`config.mk`:
```
export PLATFORM = asap7
export DESIGN_NAME = bounce_gen_flat
export DESIGN_NICKNAME = d
export VERILOG_FILES = /design/src/rtl/bounce_gen_pkg.sv /design/src/rtl/bounce_gen_if.sv /design/src/rtl/bounce_lfsr.sv /design/src/rtl/bounce_gen.sv /design/src/flat_wrapper.sv
export SDC_FILE = /design/constraint.sdc
export NUM_CORES = 1
export LEC_CHECK = 0
export BUFFER_PORTS_ARGS = -buffer_cell BUFx2_ASAP7_75t_R
export CAP_MARGIN = 20
export CORE_ASPECT_RATIO = 1.5
export CORE_UTILIZATION = 25
export CORNER = TC
export CTS_BUF_LIST = BUFx4_ASAP7_75t_R
export CTS_CLUSTER_SIZE = 28
export DETAILED_ROUTE_END_ITERATION = 8
export PLACE_DENSITY_LB_ADDON = 0.25
export SETUP_SLACK_MARGIN = 30.0
export SKIP_CTS_REPAIR_TIMING = 1
export SYNTH_ARGS = -nofsm -noshare
export SYNTH_HDL_FRONTEND = slang
export SYNTH_SLANG_ARGS = --single-unit
```
`constraint.sdc`:
```
# times in ps, capacitances in fF
create_clock -name clk -period 290 [get_ports clk]
set_input_delay 58 -clock clk [delete_from_list [all_inputs] [get_ports clk]]
set_output_delay 58 -clock clk [all_outputs]
set_load 2 [all_outputs]
```
`src/rtl/bounce_gen_pkg.sv`:
```
// bounce_gen_pkg: shared FSM states and jitter LFSR constants for the bounce emulator
package bounce_gen_pkg;
  typedef enum logic [1:0] {IDLE, TOGGLE, SETTLE} state_e;
  localparam int LFSR_W = 16;
  localparam logic [LFSR_W-1:0] LFSR_TAPS = 16'hB400;
endpackage

```
`src/rtl/bounce_gen_if.sv`:
```
// bounce_gen_if: clean level in, bouncing level and status out
interface bounce_gen_if #(parameter int PERIOD_W = 7);
  logic                in;
  logic [PERIOD_W-1:0] half_period;
  logic                out;
  logic                busy;
  logic                done;
  modport master (output in, half_period, input out, busy, done);
  modport slave (input in, half_period, output out, busy, done);
endinterface

```
`src/rtl/bounce_lfsr.sv`:
```
// bounce_lfsr: 16-bit Galois LFSR for interval jitter, used only with BOUNCE_GEN_JITTER_EN
module bounce_lfsr import bounce_gen_pkg::*; #(
  parameter int                JIT_W = 3,
  parameter logic [LFSR_W-1:0] SEED  = 16'hACE1
) (
  input  logic             clk,
  input  logic             rstn,
  input  logic             step_i,
  output logic [JIT_W-1:0] jit_o
);
  logic [LFSR_W-1:0] lfsr_q;
  // advance one step per interval load
  always_ff @(posedge clk or negedge rstn)
    if (!rstn) lfsr_q <= SEED;
    else if (step_i) lfsr_q <= {1'b0, lfsr_q[LFSR_W-1:1]} ^ (lfsr_q[0] ? LFSR_TAPS : '0);
  assign jit_o = lfsr_q[JIT_W-1:0];
endmodule

```
`src/rtl/bounce_gen.sv`:
```
// bounce_gen: switch bounce emulator; define BOUNCE_GEN_JITTER_EN for LFSR interval jitter
module bounce_gen import bounce_gen_pkg::*; #(
  parameter int                PERIOD_W      = 7,
  parameter int                BOUNCE_COUNT  = 10,
  parameter int                SETTLE_CYCLES = 16,
  parameter int                JIT_W         = 3,
  parameter logic [LFSR_W-1:0] LFSR_SEED     = 16'hACE1
) (
  input logic         clk,
  input logic         rstn,
  bounce_gen_if.slave bus
);
  localparam int CW = PERIOD_W + 1;
  localparam int TL_W = $clog2(2 * BOUNCE_COUNT + 2);
  localparam logic [TL_W-1:0] TOG_N = TL_W'(2 * BOUNCE_COUNT + 1);
  localparam logic [CW-1:0] SETTLE_LD = CW'(SETTLE_CYCLES - 1);
  if (LFSR_SEED == '0) begin : g_seed_chk
    $error("LFSR_SEED must be nonzero");
  end
  if (JIT_W > PERIOD_W || SETTLE_CYCLES < 1 || SETTLE_CYCLES > 2 ** CW) begin : g_width_chk
    $error("counter too narrow for interval jitter or settle time");
  end
  state_e            state_q, state_d;
  logic [CW-1:0]     cnt_q, cnt_d, ival, jit;
  logic [TL_W-1:0]   tog_q, tog_d;
  logic              out_q, out_d, lvl_q, lvl_d, busy_q, busy_d, done_q, done_d;
  logic [PERIOD_W-1:0] hp;
  assign hp = bus.half_period;
`ifdef BOUNCE_GEN_JITTER_EN
  logic             load;
  logic [JIT_W-1:0] jit_raw;
  assign load = (state_q == IDLE && bus.in != lvl_q) ||
                (state_q == TOGGLE && cnt_q == '0 && tog_q != TL_W'(1));
  bounce_lfsr #(.JIT_W(JIT_W), .SEED(LFSR_SEED)) u_lfsr (
    .clk(clk), .rstn(rstn), .step_i(load), .jit_o(jit_raw)
  );
  assign jit = CW'(jit_raw);
`else
  assign jit = '0;
`endif
  assign ival = CW'(hp == '0 ? PERIOD_W'(1) : hp) + jit - CW'(1);
  // sequence FSM: wait for a level change, toggle 2C+1 times, then settle
  always_comb begin
    state_d = state_q;
    cnt_d   = cnt_q;
    tog_d   = tog_q;
    out_d   = out_q;
    lvl_d   = lvl_q;
    busy_d  = busy_q;
    done_d  = 1'b0;
    case (state_q)
      IDLE:
        if (bus.in != lvl_q) begin
          cnt_d   = ival;
          tog_d   = TOG_N;
          busy_d  = 1'b1;
          state_d = TOGGLE;
        end
      TOGGLE:
        if (cnt_q != '0) cnt_d = cnt_q - CW'(1);
        else begin
          out_d = !out_q;
          tog_d = tog_q - TL_W'(1);
          cnt_d = tog_q == TL_W'(1) ? SETTLE_LD : ival;
          lvl_d = tog_q == TL_W'(1) ? !lvl_q : lvl_q;
          state_d = tog_q == TL_W'(1) ? SETTLE : TOGGLE;
        end
      SETTLE:
        if (cnt_q != '0) cnt_d = cnt_q - CW'(1);
        else begin
          state_d = IDLE;
          busy_d  = 1'b0;
          done_d  = 1'b1;
        end
      default: state_d = IDLE;
    endcase
  end
  // state and output registers; reset abandons any sequence without a done pulse
  always_ff @(posedge clk or negedge rstn)
    if (!rstn) begin
      state_q <= IDLE;
      cnt_q   <= '0;
      tog_q   <= '0;
      out_q   <= 1'b0;
      lvl_q   <= 1'b0;
      busy_q  <= 1'b0;
      done_q  <= 1'b0;
    end else begin
      state_q <= state_d;
      cnt_q   <= cnt_d;
      tog_q   <= tog_d;
      out_q   <= out_d;
      lvl_q   <= lvl_d;
      busy_q  <= busy_d;
      done_q  <= done_d;
    end
  assign bus.out  = out_q;
  assign bus.busy = busy_q;
  assign bus.done = done_q;
endmodule

```
`src/flat_wrapper.sv`:
```
// flat-port wrapper written by rule: the top's interface ports become plain ports
module bounce_gen_flat import bounce_gen_pkg::*;
#(
  parameter int                PERIOD_W      = 7,
  parameter int                BOUNCE_COUNT  = 10,
  parameter int                SETTLE_CYCLES = 16,
  parameter int                JIT_W         = 3,
  parameter logic [LFSR_W-1:0] LFSR_SEED     = 16'hACE1
)
  (clk, rstn, bus_in, bus_half_period, bus_out, bus_busy, bus_done);
  bounce_gen_if #(.PERIOD_W(PERIOD_W)) bus_i ();
  input logic clk;
  input logic rstn;
  input wire logic [$bits(bus_i.in)-1:0] bus_in;
  input wire logic [$bits(bus_i.half_period)-1:0] bus_half_period;
  output wire logic [$bits(bus_i.out)-1:0] bus_out;
  output wire logic [$bits(bus_i.busy)-1:0] bus_busy;
  output wire logic [$bits(bus_i.done)-1:0] bus_done;
  assign bus_i.in = bus_in;
  assign bus_i.half_period = bus_half_period;
  assign bus_out = bus_i.out;
  assign bus_busy = bus_i.busy;
  assign bus_done = bus_i.done;
  bounce_gen #(.PERIOD_W(PERIOD_W), .BOUNCE_COUNT(BOUNCE_COUNT), .SETTLE_CYCLES(SETTLE_CYCLES), .JIT_W(JIT_W), .LFSR_SEED(LFSR_SEED)) u_core (.clk(clk), .rstn(rstn), .bus(bus_i));
endmodule
```
==> results of run 1 <==
## logic make-up after synthesis
kind of cell	share of synthesized area [%]
XOR/XNOR	5.93
other	0.228
AND/OR/NAND/NOR	27.1
flip-flops	37.5
buffers and inverters	4.79
AO/OA/AOI/OAI	24.5
## area by class of cell
class	count	area [um2]
clock buffer	4	0.408
fill	382	49.9
tie	19	0.831
sequential	19	7.20
inverter	14	0.656
multi-input combinational	100	11.0
tap	78	2.27
timing repair buffer	27	2.19
## flip-flops by register name (all words and copies together) (netlist names)
| name | flops |
|---|---|
| u_core.bus.out | 1 |
| u_core.tog_q | 5 |
| u_core.bus.done | 1 |
| u_core.cnt_q | 8 |
| u_core.bus.busy | 1 |
| u_core.state_q | 2 |
| u_core.lvl_q | 1 |
## worst max path at each step
| stage | from | to |
|---|---|---|
| finish | u_core.cnt_q[6] | u_core.tog_q[2] |
| global route | u_core.cnt_q[6] | u_core.tog_q[2] |
| CTS | u_core.cnt_q[3] | u_core.tog_q[2] |
| detailed placement | u_core.cnt_q[3] | u_core.cnt_q[1] |
| global placement | u_core.cnt_q[3] | u_core.cnt_q[1] |
| floorplan | u_core.cnt_q[1] | u_core.cnt_q[1] |
## routing by layer
layer	vias to the layer above	GRT usage, %	share of wire, %
M7	-	0	0
M6	0	0	0
M5	0	1.29	1.9
M4	6	0.928	4.7
M3	39	8.35	53
M2	789	8.21	40
M1	555	-	-
## cells in the mapped netlist, types with 2 or more instances
library cell	number	share of area [%]
AND4x2	3	1.8
NAND2x1	8	3.6
AND2x2	10	4.6
AO21x2	2	1.1
AO21x1	10	4.6
DFFASRHQNx1	19	38
OR3x1	2	0.91
NOR2x1	5	2.3
OR2x2	3	1.4
AND3x1	8	3.6
AO32x1	2	1.2
XNOR2x2	5	4.2
AOI211x1	2	1.8
INVx1	13	3.0
OAI21x1	5	3.0
AOI22x1	4	3.0
AND4x1	3	1.6
OA21x2	7	3.7
OAI22x1	2	1.5
OR4x1	5	2.7
AOI21x1	4	2.4
## critical path: stages, from the launching register on
cell and delay [ps]:
DFFASRHQNx1 69, AND4x2 45, AND2x4 29, AND4x2 49, XNOR2x1 25, OR2x2 22
## power by group
| part | leakage (nW) | switching, mW | internal (mW) |
|---|---|---|---|
| logic | 14.9 | 0.0768 | 0.0939 |
| registers | 3.26 | 0.0218 | 0.103 |
| clock network | 0.477 | 0.0238 | 0.0248 |
==> summary.txt, run 1 <==
Via-to-Cell Ratio = 5.32
Pins Over Slew Limit = 0
Worst Path Required = 327 ps
worst reg-to-reg path cell count = 5
CTS max path bufs = 2
Post-Layout Cell Count = 261
worst vdd ir = 2.26 mV
Layout Utilization = 33.0%
critical path launch point type = register
unique cell type count in the Yosys netlist = 35
pwr dens = 14,000 nW/um2
Vias = 1,389
Final Hold Viols = 0
largest net degree at the start of global routing = 20
Initial DRC Count = 21
CTS clk-pin slew, worst paths = 21 ps
Mean Syn Cell Area = 0.141 um2
post-route cell area = 24.6 um2
total power = 0.344 mW
Max-slew headroom = 74.2%
Critical Path Sink Type = register
Hold Slack = 12.8 ps
fin worst setup slack = 35.0 ps
Sink Count = 19
total CTS buffers = 3
Hold Path Class = input port to asynchronous set/reset pin
row count = 39
GPL Wtd Cong = 0.511
pre-CTS setup slack = 22.8 ps
chip width = 9.15 um
area delta synth->final = 28.1%
critical path class = register to register
core area = 74.5 um2
share of cells above drive strength 1 = 38.3%
FF-to-FF Start = u_core.cnt_q[6]
Ys Warns = 1
Seq/Total Area, Yosys = 37.5%
Port Buffers = 12
number of remaining DRC errors = 0
Clock Latency Late Sink = 51 ps
# IOs = 13
Antenna Cells = 0
M3 WL post-DR = 193 um
R2R Path End = u_core.tog_q[2]
nets = 194
dpl cell area = 23.5 um2
ANT nets after route = 0
placed cell count = 249
flop and latch count out of synthesis = 19
reg2reg setup slack = 35 ps
overall global routing resource usage = 3.88%
Main synth FF type = DFFASRHQNx1
cell area after synthesis = 19.2 um2
status = complete, no violations
post-DP HPWL = 280 um
initial core utilization = 25.8%
fmax = 3920 MHz
final setup vio count = 0
commonest non-fill, non-tap cells in the layout = 19 x DFFASRHQNx1, 19 x TIEHIx1, 15 x BUFx3
clock root buffer = BUFx4
WL M4 = 17 um
period utilization = 87.9%
CTS H-tree depth = 1
final worst path period need = 255 ps
CTS tree = done
GRT overflow = 0
worst slew pin tran = 82.4 ps
global-route wire length before repair = 592 um
chip height = 12.7 um
vias in the first global route = 1,253
WL/cell = 1.40 um
WL M2 = 147 um
WP data arrival = 292 ps
unrepaired setup endpoints after global routing = false
max_cap viols = 0
crit-path max FO = 11
Routed WL = 365 um
Leak Pwr = 18.7 nW
Post-Synthesis Cells = 136
TritonRoute pass-1 iters = 2
Die ar. = 117 um2
FFs w/ async S/R, synth = 100%
setup_tns = 0 ps
skew final = 2.45 ps
No activity file was read; power rests on OpenSTA's default activity.
==> inputs of run 2 (changes only) <==
==> constraint.sdc (replaced) <==
# times in ps, capacitances in fF
create_clock -name clk -period 210 [get_ports clk]
set_input_delay 42 -clock clk [delete_from_list [all_inputs] [get_ports clk]]
set_output_delay 42 -clock clk [all_outputs]
set_load 2 [all_outputs]
==> summary.txt, run 2 (synthesized netlist as in run 1, its figures left out) <==
status = finished, violations left (was complete, no violations)
failing checks = negative setup slack
nets = 233 (was 194)
post-route cell area = 28.4 um2 (was 24.6 um2)
worst-path cell chain = AND4x2 > AND2x4 > AND4x2 > XNOR2x1 > OR2x2 (unchanged)
Via-to-Cell Ratio = 5.08 (was 5.32)
Port Buffers = 12 (unchanged)
pre-CTS setup slack = -32.9 ps (was 22.8 ps)
critical path class = register to register (unchanged)
CTS clk-pin slew, worst paths = 21 ps (about the same)
TritonRoute pass-1 iters = 3 (was 2)
CTS H-tree depth = 1 (unchanged)
row count = 39 (unchanged)
WL M4 = 11 um (was 17 um)
chip width = 9.15 um (unchanged)
dpl cell area = 26.8 um2 (was 23.5 um2)
Die ar. = 117 um2 (unchanged)
Leak Pwr = 25.8 nW (was 18.7 nW)
Clock Latency Late Sink = 51 ps (about the same)
biggest regs = u_core.cnt_q (8), u_core.tog_q (5), u_core.state_q (2) (unchanged)
fin worst setup slack = -33.3 ps (was 35.0 ps)
CP peak stage delay = 61 ps (was 69 ps)
Vias = 1,524 (was 1,389)
Largest register FFs = 8 (unchanged)
CTS tree = done (unchanged)
WL M2 = 150 um (was 147 um)
GRT overflow = 0 (unchanged)
ANT nets after route = 0 (unchanged)
Final Hold Viols = 0 (unchanged)
final worst path period need = 243 ps (was 255 ps)
area delta synth->final = 48.0% (was 28.1%)
M3 WL post-DR = 211 um (was 193 um)
Initial DRC Count = 20 (was 21)
worst vdd ir = 3.43 mV (was 2.26 mV)
crit-path max FO = 5 (was 11)
Routed WL = 380 um (was 365 um)
max_cap viols = 0 (unchanged)
global-route wire length before repair = 627 um (was 592 um)
number of remaining DRC errors = 0 (unchanged)
Slowest-stage cell, CP = DFFASRHQNx1 (unchanged)
worst slew pin tran = 83.7 ps (was 82.4 ps)
CTS max path bufs = 2 (unchanged)
largest net degree at the start of global routing = 20 (unchanged)
post-DP HPWL = 304 um (was 280 um)
commonest non-fill, non-tap cells in the layout = 50 x BUFx3, 19 x DFFASRHQNx1, 19 x TIEHIx1 (was 19 x DFFASRHQNx1, 19 x TIEHIx1, 15 x BUFx3)
chip height = 12.7 um (unchanged)
total CTS buffers = 3 (unchanged)
WP data arrival = 278 ps (was 292 ps)
GPL Wtd Cong = 0.523 (was 0.511)
Sink Count = 19 (unchanged)
Worst Path Required = 245 ps (was 327 ps)
Critical Path Sink Type = register (unchanged)
share of cells above drive strength 1 = 50.0% (was 38.3%)
Largest Register = u_core.cnt_q (unchanged)
period utilization = 116% (was 87.9%)
initial core utilization = 25.8% (unchanged)
Max-slew headroom = 73.8% (was 74.2%)
leading cell type in the layout, fill and taps excluded = BUFx3
WL/cell = 1.27 um (was 1.40 um)
pwr dens = 18,200 nW/um2 (was 14,000 nW/um2)
most used cell, CP = AND4x2 (unchanged)
worst reg-to-reg path cell count = 5 (unchanged)
setup_tns = -406 ps (was 0 ps)
# IOs = 13 (unchanged)
clock root buffer = BUFx4 (unchanged)
Hold Path Class = input port to asynchronous set/reset pin (unchanged)
unrepaired setup endpoints after global routing = true (was false)
skew final = 2.82 ps (was 2.45 ps)
core area = 74.5 um2 (unchanged)
vias in the first global route = 1,424 (was 1,253)
placed cell count = 285 (was 249)
critical path launch point type = register (unchanged)
overall global routing resource usage = 4.08% (was 3.88%)
Antenna Cells = 0 (unchanged)
total power = 0.516 mW (was 0.344 mW)
final setup vio count = 16 (was 0)
Pins Over Slew Limit = 0 (unchanged)
Post-Layout Cell Count = 300 (was 261)
fmax = 4110 MHz (was 3920 MHz)
-- run 2: changes by cell type in the layout (fill, tap and decap cells not counted) --
| cell | before | now |
|---|---|---|
| AND2x4 | 1 | 2 |
| AND3x1 | 8 | 7 |
| AND3x2 | 1 | 2 |
| BUFx2 | 12 | 10 |
| BUFx3 | 15 | 50 |
| BUFx6f | 0 | 3 |
| NAND2x1 | 8 | 7 |
| NAND2x2 | 1 | 3 |
| OA21x2 | 7 | 8 |
-- run 2: stage by stage --
stage | util (%) | hold slack, ps
after detailed placement | 36.0 | 56.5
after global placement | 36.0 | 56.7
final | 38.1 | 12.7
after global routing | 38.1 | 14.3
after CTS | 36.5 | -2.20
after floorplan | - | 20.8
-- run 2: area by class of cell --
type	count	area, um2
clock buffer	4	0.408
fill	405	46.1
inverter	14	0.656
multi-input combinational	103	11.5
sequential	19	7.20
tap	78	2.27
tie	19	0.831
timing repair buffer	63	5.54
-- run 2: routing by layer --
| layer | up-vias | track usage [%] | part of all wire (%) |
|---|---|---|---|
| M7 | - | 0 | 0 |
| M3 | 35 | 9.27 | 56 |
| M2 | 843 | 8.37 | 39 |
| M5 | 0 | 1.36 | 1.6 |
| M1 | 637 | - | - |
| M4 | 9 | 0.619 | 2.9 |
| M6 | 0 | 0 | 0 |
-- run 2: path summary, 6_finish.rpt --
path / slack, ps / start / end
worst min-delay path: 13 / rstn / u_core.tog_q[4]
worst min register to register: 59 / u_core.cnt_q[7] / u_core.cnt_q[7]
max in group asynchronous: 175 / rstn / u_core.cnt_q[3]
worst max register to register: -33 / u_core.cnt_q[2] / u_core.tog_q[2]
worst max-delay path: -33 / u_core.cnt_q[2] / u_core.tog_q[2]
min in group clk: 48 / bus_half_period[6] / u_core.cnt_q[6]
-- run 2: worst max-delay path: cells and delay by family (launching register included) --
kind / cells / cell delay [ps]
xor+xnor: 1 / 27
simple gates: 4 / 138
flops: 1 / 61
-- run 2: power by group --
group	switching, mW	leakage, nW	total, mW	internal, mW
combinational	0.126	22.1	0.290	0.163
clock	0.0312	0.477	0.0655	0.0343
sequential	0.0188	3.26	0.161	0.142
